--- src/rtl/baud_frac_gen_if.sv ---
// Configuration bus of the fractional baud generator.
//
// Handshake: there is no ready signal. A write is a single-cycle cfg_we_i
// strobe that carries baud_freq_i/baud_limit_i. The generator answers one
// cycle later, either with cfg_pend_o=1 (shadow loaded) or with a one-cycle
// cfg_err_o pulse (write rejected, nothing changed).
interface baud_frac_gen_if #(
  parameter int CNT_W  = 16,
  parameter int FREQ_W = 12
);
  logic              cfg_we_i;
  logic [FREQ_W-1:0] baud_freq_i;
  logic [CNT_W-1:0]  baud_limit_i;
  logic              cfg_pend_o;
  logic              cfg_err_o;

  modport master (
    output cfg_we_i, baud_freq_i, baud_limit_i,
    input  cfg_pend_o, cfg_err_o
  );

  modport slave (
    input  cfg_we_i, baud_freq_i, baud_limit_i,
    output cfg_pend_o, cfg_err_o
  );
endinterface

--- src/rtl/baud_frac_gen.sv ---
// Fractional baud-rate generator with oversample, mid-bit and bit ticks.
// An accumulator adds freq_act each cycle and, once it reaches lim_act,
// subtracts lim_act and emits an oversample tick. A phase counter divides
// the oversample ticks down to bit and mid-bit ticks. New settings land in a
// shadow pair and are copied to the active pair only at a bit boundary,
// while disabled, or on a phase restart, so a running bit never changes rate.
// Parameter constraints: FREQ_W <= CNT_W, OVS even in 4..256.
module baud_frac_gen #(
  parameter int CNT_W     = 16,
  parameter int FREQ_W    = 12,
  parameter int OVS       = 16,
  parameter int DEF_FREQ  = 576,
  parameter int DEF_LIMIT = 15049,
  localparam int SUB_W    = $clog2(OVS)
) (
  input  logic             clk,
  input  logic             rst,
  input  logic             en_i,
  input  logic             sync_i,
  baud_frac_gen_if.slave   cfg,
  output logic             ce_ovs_o,
  output logic             ce_bit_o,
  output logic             ce_mid_o,
  output logic [CNT_W-1:0] dbg_cnt_o,
  output logic [SUB_W-1:0] dbg_sub_o
);

  localparam logic [SUB_W-1:0]  SUB_LAST = SUB_W'(OVS - 1);
  localparam logic [SUB_W-1:0]  SUB_MID  = SUB_W'(OVS / 2 - 1);
  localparam logic [FREQ_W-1:0] RST_FREQ = FREQ_W'(DEF_FREQ);
  localparam logic [CNT_W-1:0]  RST_LIM  = CNT_W'(DEF_LIMIT);

  logic [CNT_W-1:0]  r_cnt;
  logic [SUB_W-1:0]  r_sub;
  logic [FREQ_W-1:0] r_freq_act;
  logic [CNT_W-1:0]  r_lim_act;
  logic [FREQ_W-1:0] r_freq_sh;
  logic [CNT_W-1:0]  r_lim_sh;
  logic              r_pend;
  logic              r_err;
  logic              r_ovs;
  logic              r_bit;
  logic              r_mid;

  logic              w_tk;
  logic              w_last;
  logic              w_ap;
  logic              w_wr_ok;
  logic              w_wr_bad;
  logic              w_freq_le_lim;
  logic [CNT_W-1:0]  w_freq_act_ext;
  logic [CNT_W-1:0]  w_freq_in_ext;
  logic [CNT_W:0]    w_sum;
  logic [CNT_W-1:0]  w_cnt_nxt;
  logic [SUB_W-1:0]  w_sub_nxt;

  assign w_freq_act_ext = CNT_W'(r_freq_act);
  assign w_freq_in_ext  = CNT_W'(cfg.baud_freq_i);

  // Tick when enabled, not restarting, and the accumulator reached the limit.
  assign w_tk   = en_i & ~sync_i & (r_cnt >= r_lim_act);
  assign w_last = (r_sub == SUB_LAST);

  // One bit wider than the accumulator so the add can never wrap silently.
  assign w_sum  = {1'b0, r_cnt} + {1'b0, w_freq_act_ext};

  assign w_freq_le_lim = (w_freq_in_ext <= cfg.baud_limit_i);
  assign w_wr_ok       = cfg.cfg_we_i & w_freq_le_lim;
  assign w_wr_bad      = cfg.cfg_we_i & ~w_freq_le_lim;

  // Apply shadow settings only where a rate change cannot split a bit.
  assign w_ap = r_pend & (~en_i | sync_i | (w_tk & w_last));

  // Next accumulator and phase; sync beats enable and tick.
  always_comb begin
    w_cnt_nxt = r_cnt;
    w_sub_nxt = r_sub;
    if (sync_i) begin
      w_cnt_nxt = '0;
      w_sub_nxt = '0;
    end else if (en_i) begin
      if (w_tk) begin
        w_cnt_nxt = r_cnt - r_lim_act;
        w_sub_nxt = w_last ? '0 : r_sub + SUB_W'(1);
      end else if (w_sum[CNT_W]) begin
        // Only reachable with extreme settings; clamp so the next cycle ticks.
        w_cnt_nxt = '1;
      end else begin
        w_cnt_nxt = w_sum[CNT_W-1:0];
      end
    end
  end

  // Accumulator and phase counter registers.
  always_ff @(posedge clk or posedge rst) begin
    if (rst) begin
      r_cnt <= '0;
      r_sub <= '0;
    end else begin
      r_cnt <= w_cnt_nxt;
      r_sub <= w_sub_nxt;
    end
  end

  // Registered tick outputs, one cycle after the tick condition.
  always_ff @(posedge clk or posedge rst) begin
    if (rst) begin
      r_ovs <= 1'b0;
      r_bit <= 1'b0;
      r_mid <= 1'b0;
    end else begin
      r_ovs <= w_tk;
      r_bit <= w_tk & w_last;
      r_mid <= w_tk & (r_sub == SUB_MID);
    end
  end

  // Shadow/active configuration; the accumulator above still sees the old
  // active pair on the apply cycle, and a same-cycle write refills the shadow.
  always_ff @(posedge clk or posedge rst) begin
    if (rst) begin
      r_freq_act <= RST_FREQ;
      r_lim_act  <= RST_LIM;
      r_freq_sh  <= RST_FREQ;
      r_lim_sh   <= RST_LIM;
      r_pend     <= 1'b0;
      r_err      <= 1'b0;
    end else begin
      if (w_ap) begin
        r_freq_act <= r_freq_sh;
        r_lim_act  <= r_lim_sh;
      end
      if (w_wr_ok) begin
        r_freq_sh <= cfg.baud_freq_i;
        r_lim_sh  <= cfg.baud_limit_i;
        r_pend    <= 1'b1;
      end else if (w_ap) begin
        r_pend    <= 1'b0;
      end
      r_err <= w_wr_bad;
    end
  end

  assign ce_ovs_o       = r_ovs;
  assign ce_bit_o       = r_bit;
  assign ce_mid_o       = r_mid;
  assign cfg.cfg_pend_o = r_pend;
  assign cfg.cfg_err_o  = r_err;
  assign dbg_cnt_o      = r_cnt;
  assign dbg_sub_o      = r_sub;

endmodule

--- src/flat_wrapper.sv ---
// flat-port wrapper written by rule: the top's interface ports become plain ports
module baud_frac_gen_flat 
#(
  parameter int CNT_W     = 16,
  parameter int FREQ_W    = 12,
  parameter int OVS       = 16,
  parameter int DEF_FREQ  = 576,
  parameter int DEF_LIMIT = 15049,
  localparam int SUB_W    = $clog2(OVS)
)
  (clk, rst, en_i, sync_i, ce_ovs_o, ce_bit_o, ce_mid_o, dbg_cnt_o, dbg_sub_o, cfg_cfg_we_i, cfg_baud_freq_i, cfg_baud_limit_i, cfg_cfg_pend_o, cfg_cfg_err_o);
  baud_frac_gen_if #(.CNT_W(CNT_W), .FREQ_W(FREQ_W)) cfg_i ();
  input  logic clk;
  input  logic rst;
  input  logic en_i;
  input  logic sync_i;
  output logic ce_ovs_o;
  output logic ce_bit_o;
  output logic ce_mid_o;
  output logic [CNT_W-1:0] dbg_cnt_o;
  output logic [SUB_W-1:0] dbg_sub_o;
  input wire logic [$bits(cfg_i.cfg_we_i)-1:0] cfg_cfg_we_i;
  input wire logic [$bits(cfg_i.baud_freq_i)-1:0] cfg_baud_freq_i;
  input wire logic [$bits(cfg_i.baud_limit_i)-1:0] cfg_baud_limit_i;
  output wire logic [$bits(cfg_i.cfg_pend_o)-1:0] cfg_cfg_pend_o;
  output wire logic [$bits(cfg_i.cfg_err_o)-1:0] cfg_cfg_err_o;
  assign cfg_i.cfg_we_i = cfg_cfg_we_i;
  assign cfg_i.baud_freq_i = cfg_baud_freq_i;
  assign cfg_i.baud_limit_i = cfg_baud_limit_i;
  assign cfg_cfg_pend_o = cfg_i.cfg_pend_o;
  assign cfg_cfg_err_o = cfg_i.cfg_err_o;
  baud_frac_gen #(.CNT_W(CNT_W), .FREQ_W(FREQ_W), .OVS(OVS), .DEF_FREQ(DEF_FREQ), .DEF_LIMIT(DEF_LIMIT)) u_core (.clk(clk), .rst(rst), .en_i(en_i), .sync_i(sync_i), .cfg(cfg_i), .ce_ovs_o(ce_ovs_o), .ce_bit_o(ce_bit_o), .ce_mid_o(ce_mid_o), .dbg_cnt_o(dbg_cnt_o), .dbg_sub_o(dbg_sub_o));
endmodule
--- config.mk ---
export PLATFORM = asap7
export DESIGN_NAME = baud_frac_gen_flat
export DESIGN_NICKNAME = d
export VERILOG_FILES = /design/src/rtl/baud_frac_gen_if.sv /design/src/rtl/baud_frac_gen.sv /design/src/flat_wrapper.sv
export SDC_FILE = /design/constraint.sdc
export NUM_CORES = 1
export LEC_CHECK = 0
export BUFFER_PORTS_ARGS = -buffer_cell BUFx2_ASAP7_75t_R
export CORE_AREA = 1 1 18.7 10.1
export CORNER = BC
export DETAILED_ROUTE_END_ITERATION = 8
export DIE_AREA = 0 0 19.7 11.1
export PLACE_DENSITY = 0.8
export SETUP_SLACK_MARGIN = 40.0
export SYNTH_ARGS = -nofsm -noshare
export SYNTH_HDL_FRONTEND = slang
export SYNTH_SLANG_ARGS = --single-unit
--- constraint.sdc ---
# times in ps, capacitances in fF
create_clock -name clk -period 325 [get_ports clk]
set_clock_uncertainty 15 [all_clocks]
set_input_delay 16.25 -clock clk [delete_from_list [all_inputs] [get_ports clk]]
set_output_delay 16.25 -clock clk [all_outputs]
set_load 1 [all_outputs]
==> results of run 1 <==
==> worst max-delay path by stage <==
stage | from | cells past startpoint | end
after global routing | u_core.r_lim_act[0] | 14 | u_core.r_freq_act[9]
after global placement | u_core.dbg_cnt_o[0] | 13 | u_core.dbg_cnt_o[0]
after floorplan | u_core.dbg_cnt_o[0] | 13 | u_core.dbg_cnt_o[0]
after detailed placement | u_core.dbg_cnt_o[0] | 13 | u_core.dbg_cnt_o[0]
after CTS | u_core.r_lim_act[0] | 14 | u_core.r_freq_act[1]
final | u_core.r_lim_act[0] | 14 | u_core.r_freq_act[9]
==> sequential cells by signal (all words and copies together), names as in the netlist <==
name                   cells
u_core.ce_bit_o            1
u_core.ce_mid_o            1
u_core.ce_ovs_o            1
u_core.cfg.cfg_err_o       1
u_core.cfg.cfg_pend_o      1
u_core.dbg_cnt_o          16
u_core.dbg_sub_o           4
u_core.r_freq_act         12
u_core.r_freq_sh          12
u_core.r_lim_act          16
u_core.r_lim_sh           16
==> logic make-up (layout without fill, tap and decap cells) <==
logic type,after synthesis,after routing,synth area share
compound gates,195,195,0.279
flops,81,81,0.371
other cells,1,81,0.000529
xor+xnor,51,51,0.0989
simple gates,140,140,0.152
buf+inv,97,312,0.0696
fa+ha+maj,17,17,0.0287
==> metrics by stage <==
stage	setup WS, ps	power [W]	hold slack (ps)	setup TNS, ps	std cells
after CTS	-6.07	0.00166	0.210	-108	940
final	-14.7	0.00167	2.40	-386	943
after detailed placement	-7.86	0.00135	13.5	-130	809
after floorplan	-26.1	0.00121	0.0351	-317	662
after global routing	-21.6	0.00172	0.591	-633	943
after global placement	-1.86	0.00134	13.0	-4.96	809
==> routing by layer <==
layer	part of all wire	vias up	wire length, um	track usage
M1	-	2483	-	-
M2	0.38	3676	759	0.284
M3	0.45	545	909	0.212
M4	0.16	40	318	0.0467
M5	0.011	0	23	0.0133
M6	0	0	0	0
M7	0	-	0	0
==> cells in the final DEF, fill, tap and decap left out, types with 12 or more instances in the layout <==
cell / instances
BUFx3: 59
DFFASRHQNx1: 81
OA21x2: 59
XOR2x2: 13
TIEHIx1: 81
OA211x2: 17
INVx1: 56
AND2x2: 22
AOI21x1: 26
OR2x2: 18
AO21x1: 27
XNOR2x2: 38
MAJx2: 15
BUFx2: 161
NAND2x1: 59
OAI21x1: 12
==> worst max-delay path: cells and delay by family (launching register included) <==
kind | cells | cell delay, ps
buffers and inverters | 3 | 52
AOI/OAI and AO/OA | 7 | 131
DFF | 1 | 46
adders and majority gates | 1 | 24
and+or+nand+nor | 3 | 53
==> report_power, final <==
part | internal (W) | switching [W] | total (W)
clock network | 0.000105 | 0.000160 | 0.000265
logic | 0.000538 | 0.000404 | 0.000942
registers | 0.000379 | 0.0000841 | 0.000463
total | 0.00102 | 0.000648 | 0.00167
==> layout make-up <==
| class | count | area [um^2] |
|---|---|---|
| flip-flops and latches | 81 | 30.7 |
| inverters | 64 | 2.93 |
| clock inverters | 6 | 1.31 |
| fillers | 704 | 50.3 |
| repair buffers | 232 | 18.6 |
| multi-input cells | 403 | 46.9 |
| clock buffers | 10 | 1.15 |
| tie cells | 81 | 3.54 |
| well taps | 66 | 1.92 |
==> repair_timing <==
item                                   CTS  global route
pin swaps                                6             1
hold buffers                           103             1
endpoints found under the hold margin   69             1
setup endpoints to repair               51            51
setup buffers                           11             2
gates cloned                             1             0
gates resized for setup                  7             6
==> results.toml, run 1 <==
[synth]
syn_area_um2 = 82.7
synth_flop_cell = "DFFASRHQNx1"
synth_cell_type_count = 41
yosysMostFrequentCell = "DFFASRHQNx1"
synth_area_leaders = "DFFASRHQNx1, XNOR2x2, OA21x2"
synth_seq_cells = 81
seq_area_frac_synth = 0.371
synth_top_area_frac = 0.371
synth_area_leader_cell = "DFFASRHQNx1"
synth_cells = 582
postSynth.asyncResetShare = 1.00
synth_common_cells = "DFFASRHQNx1, INVx1, NAND2x1, OA21x2, XNOR2x2"
ys_warn_count = 1
syn_area_per_cell_um2 = 0.142

[timing]
finalSetupViolCount = 38
rsz0062_at_grt = "yes"
period_needed_ps = 340
setup_ws_ps = -14.7
worst_pin_slew_ps = 118
drv_slew = 0
final-hold-violation-count = 0
slew_headroom = 0.630
fmax_mhz = 2940
fin_crit_sh = 1.05

[critical_path]
critPathCaptureType = "flip-flop"
crit_fanout = 15
r2r_start = "u_core.r_lim_act[0]"
slowest_delay_ps = 46
r2r_end = "u_core.r_freq_act[9]"
critical_path.slowest_cell = "DFFASRHQNx1"
path_cells = "INVx1, NAND2x1, FAx1, INVx1, OA211x2, OA31x2, AO21x1, AO21x2, OAI22x1, OR4x1, AOI21x1, BUFx6f, AND2x2, AOI21x1"
rrSetupSlack_ps = -15
critPathRequiredTime_ps = 346
crit_arrival_ps = 361
critPathLaunchType = "flip-flop"
path_class = "flip-flop to flip-flop"
r2r_cells = 14

[drt]
drc = 0
postRouteAntennaNets = 0
drt_first_pass_iters = 4
totalWireLength_um = 2010
avgViaCountPerCell = 7.15
wl_per_cell_um = 2.13
num_vias = 6744
dr.first_iter.drc_count = 120

[final_layout]
drive_gt1_frac = 0.530
final_net_count = 907
fin_util = 0.680
antennaDiodeCount = 0
fin_area_um2 = 107
area_delta_synth_final_pct = 29.5

[clock_network]
clock-root-buffer = "BUFx4"
insertion_delay_ps = 50
numCtsBuffers = 9
cts_tree = "built"
cts_buffer_depth = 2
clk_pin_slew_ps = 25
cts_max_level = 3
clock_sinks = 81

[floorplanning]
ios = 58
start_util = 0.526
num_rows = 33
die_h_um = 11.1
core_area_um2 = 157
dieWidth_um = 19.7
die_area_um2 = 219

[power]
ir_drop_v = 0.00484
power_density_mw_per_mm2 = 15600
leakagePower_nw = 63.4

[global_routing]
grt_pass1_vias = 6180
track_usage = 0.114
overflow = 0
grt_max_degree = 37
grt_pass1_wl_um = 3150

[placed_design]
placed_cell_area_um2 = 95.5
port_buffers = 57
dp_hpwl_um = 1490
gp_congestion = 0.586

[min_path]
min_path_cells = 5
hold_class = "primary input to flip-flop"
min_to = "u_core.r_freq_sh[6]"
hp-start = "cfg_baud_freq_i[6]"

[run]
drv_cap = 0

[outcome]
violations = "setup timing"
run_status = "complete, but fails checks"
No activity file was read; power rests on OpenSTA's default activity.
==> run 2, diff against run 1 <==
CTS_BUF_LIST = BUFx8_ASAP7_75t_R BUFx16f_ASAP7_75t_R   (was default)
==> run 2 against run 1 <==
  * Critical path type unchanged
  * Non-clock buffer count decreased by 19
  * Highest routed layer unchanged
  * Sequential power about the same
  * The run still ends with setup timing unresolved
  * Critical path depth unchanged
  * Setup slack improved by 3.0 ps
  * First-iteration DRC count increased by 34%
  * Power increased by 2.4%
  * Cell count decreased by 2.0%
==> results.toml, run 2 (synthesis gave the netlist of run 1 again) <==
[drt]
drt_first_pass_iters = 4
m4WireLength_um = 330
avgViaCountPerCell = 7.27
wl_m3_um = 889
postRouteAntennaNets = 0
drc = 0
totalWireLength_um = 1990
dr.first_iter.drc_count = 161
wirelength_m2_um = 746
wl_per_cell_um = 2.16
num_vias = 6713

[placed_design]
dp_hpwl_um = 1490
gp_congestion = 0.586
port_buffers = 57
placed_cell_area_um2 = 95.5

[power]
p_comb_frac = 0.547
netSwitchingFraction = 0.382
finalPower_w = 0.00171
seq_power_share = 0.272
ir_drop_v = 0.00469
leakagePower_nw = 62.1
power_density_mw_per_mm2 = 16200
p_sw_w = 0.000653
p_int_w = 0.00106
clkPwrFrac = 0.181

[clock_network]
numCtsBuffers = 9
clk_pin_slew_ps = 16
insertion_delay_ps = 44
cts_buffer_depth = 2
clock-root-buffer = "BUFx8"
cts_max_level = 3
clock_sinks = 81
cts_tree = "built"

[final_layout]
nFillCells = 728
fin_area_um2 = 106
antennaDiodeCount = 0
drive_gt1_frac = 0.517
final_net_count = 888
register_area_um2 = 30.7
final_common_cell = "BUFx2"
multi_input_area_um2 = 46.8
fin_util = 0.673
area_delta_synth_final_pct = 28.0
mostFrequentLayoutCells = "BUFx2, DFFASRHQNx1, TIEHIx1"

[timing]
worst_pin_slew_ps = 134
setup_ws_ps = -11.7
fin_crit_sh = 1.04
drv_slew = 0
fmax_mhz = 2970
finalSetupViolCount = 38
rsz0062_at_grt = "yes"
final-hold-violation-count = 0
period_needed_ps = 337
slew_headroom = 0.580

[outcome]
run_status = "complete, but fails checks"
violations = "setup timing"

[critical_path]
r2r_start = "u_core.r_lim_act[0]"
crit_arrival_ps = 351
critPathCaptureType = "flip-flop"
critPathRequiredTime_ps = 339
path_class = "flip-flop to flip-flop"
critPathLaunch = "u_core.r_lim_act[0]"
critPathLaunchType = "flip-flop"
crit_fanout = 15

[floorplanning]
dieWidth_um = 19.7
die_area_um2 = 219
die_h_um = 11.1
core_area_um2 = 157
start_util = 0.526
num_rows = 33
ios = 58

[global_routing]
track_usage = 0.113
grt_pass1_wl_um = 3130
overflow = 0
grt_max_degree = 37
grt_pass1_vias = 6111

[min_path]
hold_class = "primary input to flip-flop"
hp-start = "cfg_baud_limit_i[7]"

[run]
drv_cap = 0
==> run 2: cell types whose count changed in the layout (fill, tap and decap cells not counted) <==
cell / previous run / this run
BUFx2: 161 / 145
BUFx4: 9 / 0
BUFx8: 0 / 9
BUFx6f: 11 / 8
AO22x1: 6 / 8
AO22x2: 2 / 0
INVx2: 7 / 9
AND2x2: 22 / 23
AND2x4: 11 / 10
BUFx12: 1 / 0
BUFx3: 59 / 58
BUFx4f: 1 / 2
INVx3: 1 / 0
==> run 2: stage by stage <==
| step | instances | setup slack (ps) | TNS [ps] | hold slack, ps |
|---|---|---|---|---|
| after CTS | 921 | -4.82 | -74.3 | 0.0656 |
| after detailed placement | 809 | -7.86 | -130 | 13.5 |
| after global placement | 809 | -1.86 | -4.96 | 13.0 |
| final | 924 | -11.7 | -333 | 2.01 |
| after floorplan | 662 | -26.1 | -317 | 0.0351 |
| after global routing | 924 | -17.6 | -554 | 0.839 |
==> run 2: path summary, 6_finish.rpt <==
check,endpoint,slack (ps),depth (start not counted)
setup / recovery,u_core.r_lim_act[15],-12,14
hold / removal,u_core.r_lim_sh[7],2,4
setup reg to reg,u_core.r_lim_act[15],-12,14
hold reg to reg,u_core.r_freq_sh[11],35,2
max in group asynchronous,u_core.r_lim_act[0],196,5
min in group asynchronous,u_core.cfg.cfg_err_o,3,4
==> run 2: routing by layer <==
metal | share of wire | global-route usage
M6 | 0 | 0
M2 | 0.37 | 0.283
M4 | 0.17 | 0.0503
M5 | 0.014 | 0.0155
M3 | 0.45 | 0.207
M7 | 0 | 0
==> run 2: repair_timing <==
action                                  CTS  global route
pin swaps                                 3             3
hold buffers                             88             0
resized for setup                         5             0
endpoints found under the setup margin   51            51
setup buffers                             7             3
hold endpoints to repair                 59             0
cloned                                    1             0
==> run 2: critical path, cell delays in order (launching register included) <==
cell and delay, ps:
DFFASRHQNx1 44, INVx1 14, NAND2x1 12, FAx1 24
INVx1 14, OA211x2 31, OA31x2 19, AO21x1 19
AO21x2 23, OAI22x1 15, OR4x1 20, AOI21x1 15
BUFx6f 24, NAND2x1 12, OA21x2 17
==> run 2: layout make-up <==
class	count	area share
Multi-Input combinational cell	403	0.442
Sequential cell	81	0.290
Timing Repair Buffer	213	0.161
Tie cell	81	0.0335
Inverter	64	0.0275
Tap cell	66	0.0182
Clock buffer	9	0.0149
Clock inverter	7	0.0129
==> run 2: power by group through the flow <==
| stage | registers [W] | clock network (W) | logic, W |
|---|---|---|---|
| 6_report | 0.000465 | 0.000310 | 0.000935 |
| 2_1_floorplan | 0.000443 | 0 | 0.000764 |
| 4_1_cts | 0.000463 | 0.000311 | 0.000925 |
| 3_5_place_dp | 0.000470 | 0 | 0.000884 |
| 3_3_place_gp | 0.000468 | 0 | 0.000874 |
| 5_1_grt | 0.000468 | 0.000324 | 0.000965 |
==> run 3, diff against run 2 <==
ABC_AREA = 1   (was default)
CORE_AREA = 1 1 19.6 10.6   (was 1 1 18.7 10.1)
DIE_AREA = 0 0 20.6 11.6   (was 0 0 19.7 11.1)
==> run 3 against run 2 <==
  * The flow now finishes without violations
  * Worst hold slack worse by 1.1 ps
  * Combinational power decreased by 4.4%
  * First-iteration DRC count decreased by 1.2%
  * Critical path depth is 2 lower
  * Design area is 8.4% higher
  * Sequential share of layout area shrank 2.2 points
  * Fmax rose by 17%
  * Synthesized cell count up 25%
  * Flip-flop and latch count is the same
  * Wire length shrank 6.7%
  * Clock-buffer cell count is the same
  * Cell count up 17%
  * Critical endpoint is now u_core.r_freq_act[4]
  * Largest cell class unchanged
==> results.toml, run 3 <==
[synth]
synth_top_area_frac = 0.333
postSynth.asyncResetShare = 1.00
ys_warn_count = 1
synth_common_cells = "NAND2x1, INVx1, OAI21x1, DFFASRHQNx1, NOR2x1"
synth_cells = 730
yosysMostFrequentCell = "NAND2x1"
synthAdderAreaFrac = 0.0130
synth_comb_area_leader = "simple AND/OR/NAND/NOR gates"
synth_flop_cell = "DFFASRHQNx1"
synth_area_leaders = "DFFASRHQNx1, NAND2x1, OAI21x1"
synth_seq_cells = 81
synth_cell_type_count = 35
synth_area_leader_cell = "DFFASRHQNx1"
synthSimpleGateAreaFrac = 0.292
syn_area_per_cell_um2 = 0.126
syn_area_um2 = 92.3
synth_compound_area_frac = 0.188
seq_area_frac_synth = 0.333
synth_xor_area_frac = 0.0907

[timing]
timing.hold.ws_ps = 0.931
period_needed_ps = 287
rsz0062_at_grt = "yes"
worst_pin_slew_ps = 187
slew_headroom = 0.414
setup_ws_ps = 38.2
drv_slew = 0
final-hold-violation-count = 0
fmax_mhz = 3490
fin_crit_sh = 0.882
finalSetupViolCount = 0
tns_ps = 0

[critical_path]
crit_arrival_ps = 299
critPathCaptureType = "flip-flop"
path_class = "flip-flop to flip-flop"
crit_family = "compound AO/OA/AOI/OAI gates"
worst-path-buf-inv = 3
rrSetupSlack_ps = 38
path_cells = "INVx2, NAND2x2, FAx1, NOR2x1, OAI21x1, OAI21x1, AOI21x1, INVx3, AOI21x1, NOR2x2, BUFx6f, OAI21x1"
slowest_delay_ps = 45
critical_path.slowest_cell = "DFFASRHQNx1"
critPathRequiredTime_ps = 337
crit_fanout = 8
cpMostUsedCell = "OAI21x1"
critPathLaunchType = "flip-flop"

[global_routing]
grt_pass1_vias = 6278
overflow = 0
grt_max_degree = 82
grt_pass1_wl_um = 3000
track_usage = 0.0967

[clock_network]
cts_max_level = 3
clock-root-buffer = "BUFx8"
numCtsBuffers = 9
cts_tree = "built"
clk_pin_slew_ps = 14
insertion_delay_ps = 43
cts_buffer_depth = 2
clock_sinks = 81

[drt]
totalWireLength_um = 1860
wl_m3_um = 833
drc = 0
wirelength_m2_um = 763
postRouteAntennaNets = 0
num_vias = 6924
avgViaCountPerCell = 6.38
m4WireLength_um = 223
drt_first_pass_iters = 4
dr.first_iter.drc_count = 159
wl_per_cell_um = 1.71

[outcome]
run_status = "complete, no violations"

[final_layout]
nFillCells = 941
drive_gt1_frac = 0.350
fin_area_um2 = 115
area_delta_synth_final_pct = 24.4
final_net_count = 1045
antennaDiodeCount = 0
mostFrequentLayoutCells = "NAND2x1, BUFx2, INVx1"
final_cells = 1085

[placed_design]
place_ws_ps = 24.9
dp_cells = 940
dp_hpwl_um = 1410
placed_cell_area_um2 = 102
gp_congestion = 0.584
port_buffers = 57

[power]
ir_drop_v = 0.00417
power_density_mw_per_mm2 = 13800
leakagePower_nw = 67.1

[floorplanning]
core_area_um2 = 175
num_rows = 35
start_util = 0.527
dieWidth_um = 20.6
die_area_um2 = 239
die_h_um = 11.6
ios = 58

[run]
drv_cap = 0

[min_path]
hold_class = "primary input to flip-flop"
==> run 3: where the power goes <==
group,total (W),switching [W],internal [W]
Combinational,0.000894,0.000479,0.000415
Sequential,0.000403,0.0000590,0.000344
Clock,0.000287,0.000150,0.000137
==> run 3: through the flow <==
step                total power [W]  utilization
detailed placement          0.00121        0.584
finish                      0.00158        0.655
global placement            0.00121        0.584
CTS                         0.00153        0.637
global route                0.00164        0.655
floorplan                   0.00111            -
==> run 3: repair_timing <==
item	4_1_cts	5_1_grt
pin swaps	4	9
resized for setup	6	8
gates cloned	1	1
setup endpoints to repair	43	44
setup buffers	6	34
endpoints found under the hold margin	84	0
hold buffers	87	0
==> run 3: tightest hold or removal path, cell delays in order <==
cell	delay, ps
BUFx2	10
BUFx2	15
BUFx2	14
NAND2x1	9
NAND2x1	7
==> run 3: final timing paths <==
| check | from | to | depth (start not counted) |
|---|---|---|---|
| worst max-delay path | u_core.r_lim_act[0] | u_core.r_freq_act[4] | 12 |
| worst min-delay path | cfg_baud_limit_i[7] | u_core.r_lim_sh[7] | 5 |
| worst max register to register | u_core.r_lim_act[0] | u_core.r_freq_act[4] | 12 |
| worst min register to register | u_core.r_freq_act[3] | u_core.r_freq_act[3] | 1 |
| max in group asynchronous | rst | u_core.r_lim_act[0] | 5 |
| min in group asynchronous | rst | u_core.dbg_cnt_o[11] | 5 |
==> run 3: logic make-up (layout without fill, tap and decap cells) <==
group                    Yosys count  count (layout)
AO/OA/AOI/OAI                    156             156
adder cells (fa/ha/maj)            8               8
other                              1              81
flip-flops                        81              81
buffers and inverters            146             350
XOR/XNOR                          52              52
AND/OR/NAND/NOR                  286             287
==> run 3: layout make-up <==
| class | instances | area (um^2) | area share |
|---|---|---|---|
| repair buffers | 205 | 16.2 | 0.142 |
| inverters | 129 | 5.95 | 0.0518 |
| clock inverters | 7 | 0.554 | 0.00483 |
| flip-flops and latches | 81 | 30.7 | 0.268 |
| clock buffers | 9 | 1.57 | 0.0137 |
| multi-input cells | 503 | 54.1 | 0.472 |
| well taps | 70 | 2.04 | 0.0178 |
| tie cells | 81 | 3.54 | 0.0309 |
==> run 3: layer usage <==
metal  part of all wire  global-route usage
M4                 0.12              0.0320
M2                 0.41               0.247
M7                    0                   0
M3                 0.45               0.177
M6                    0                   0
M5                0.022              0.0171
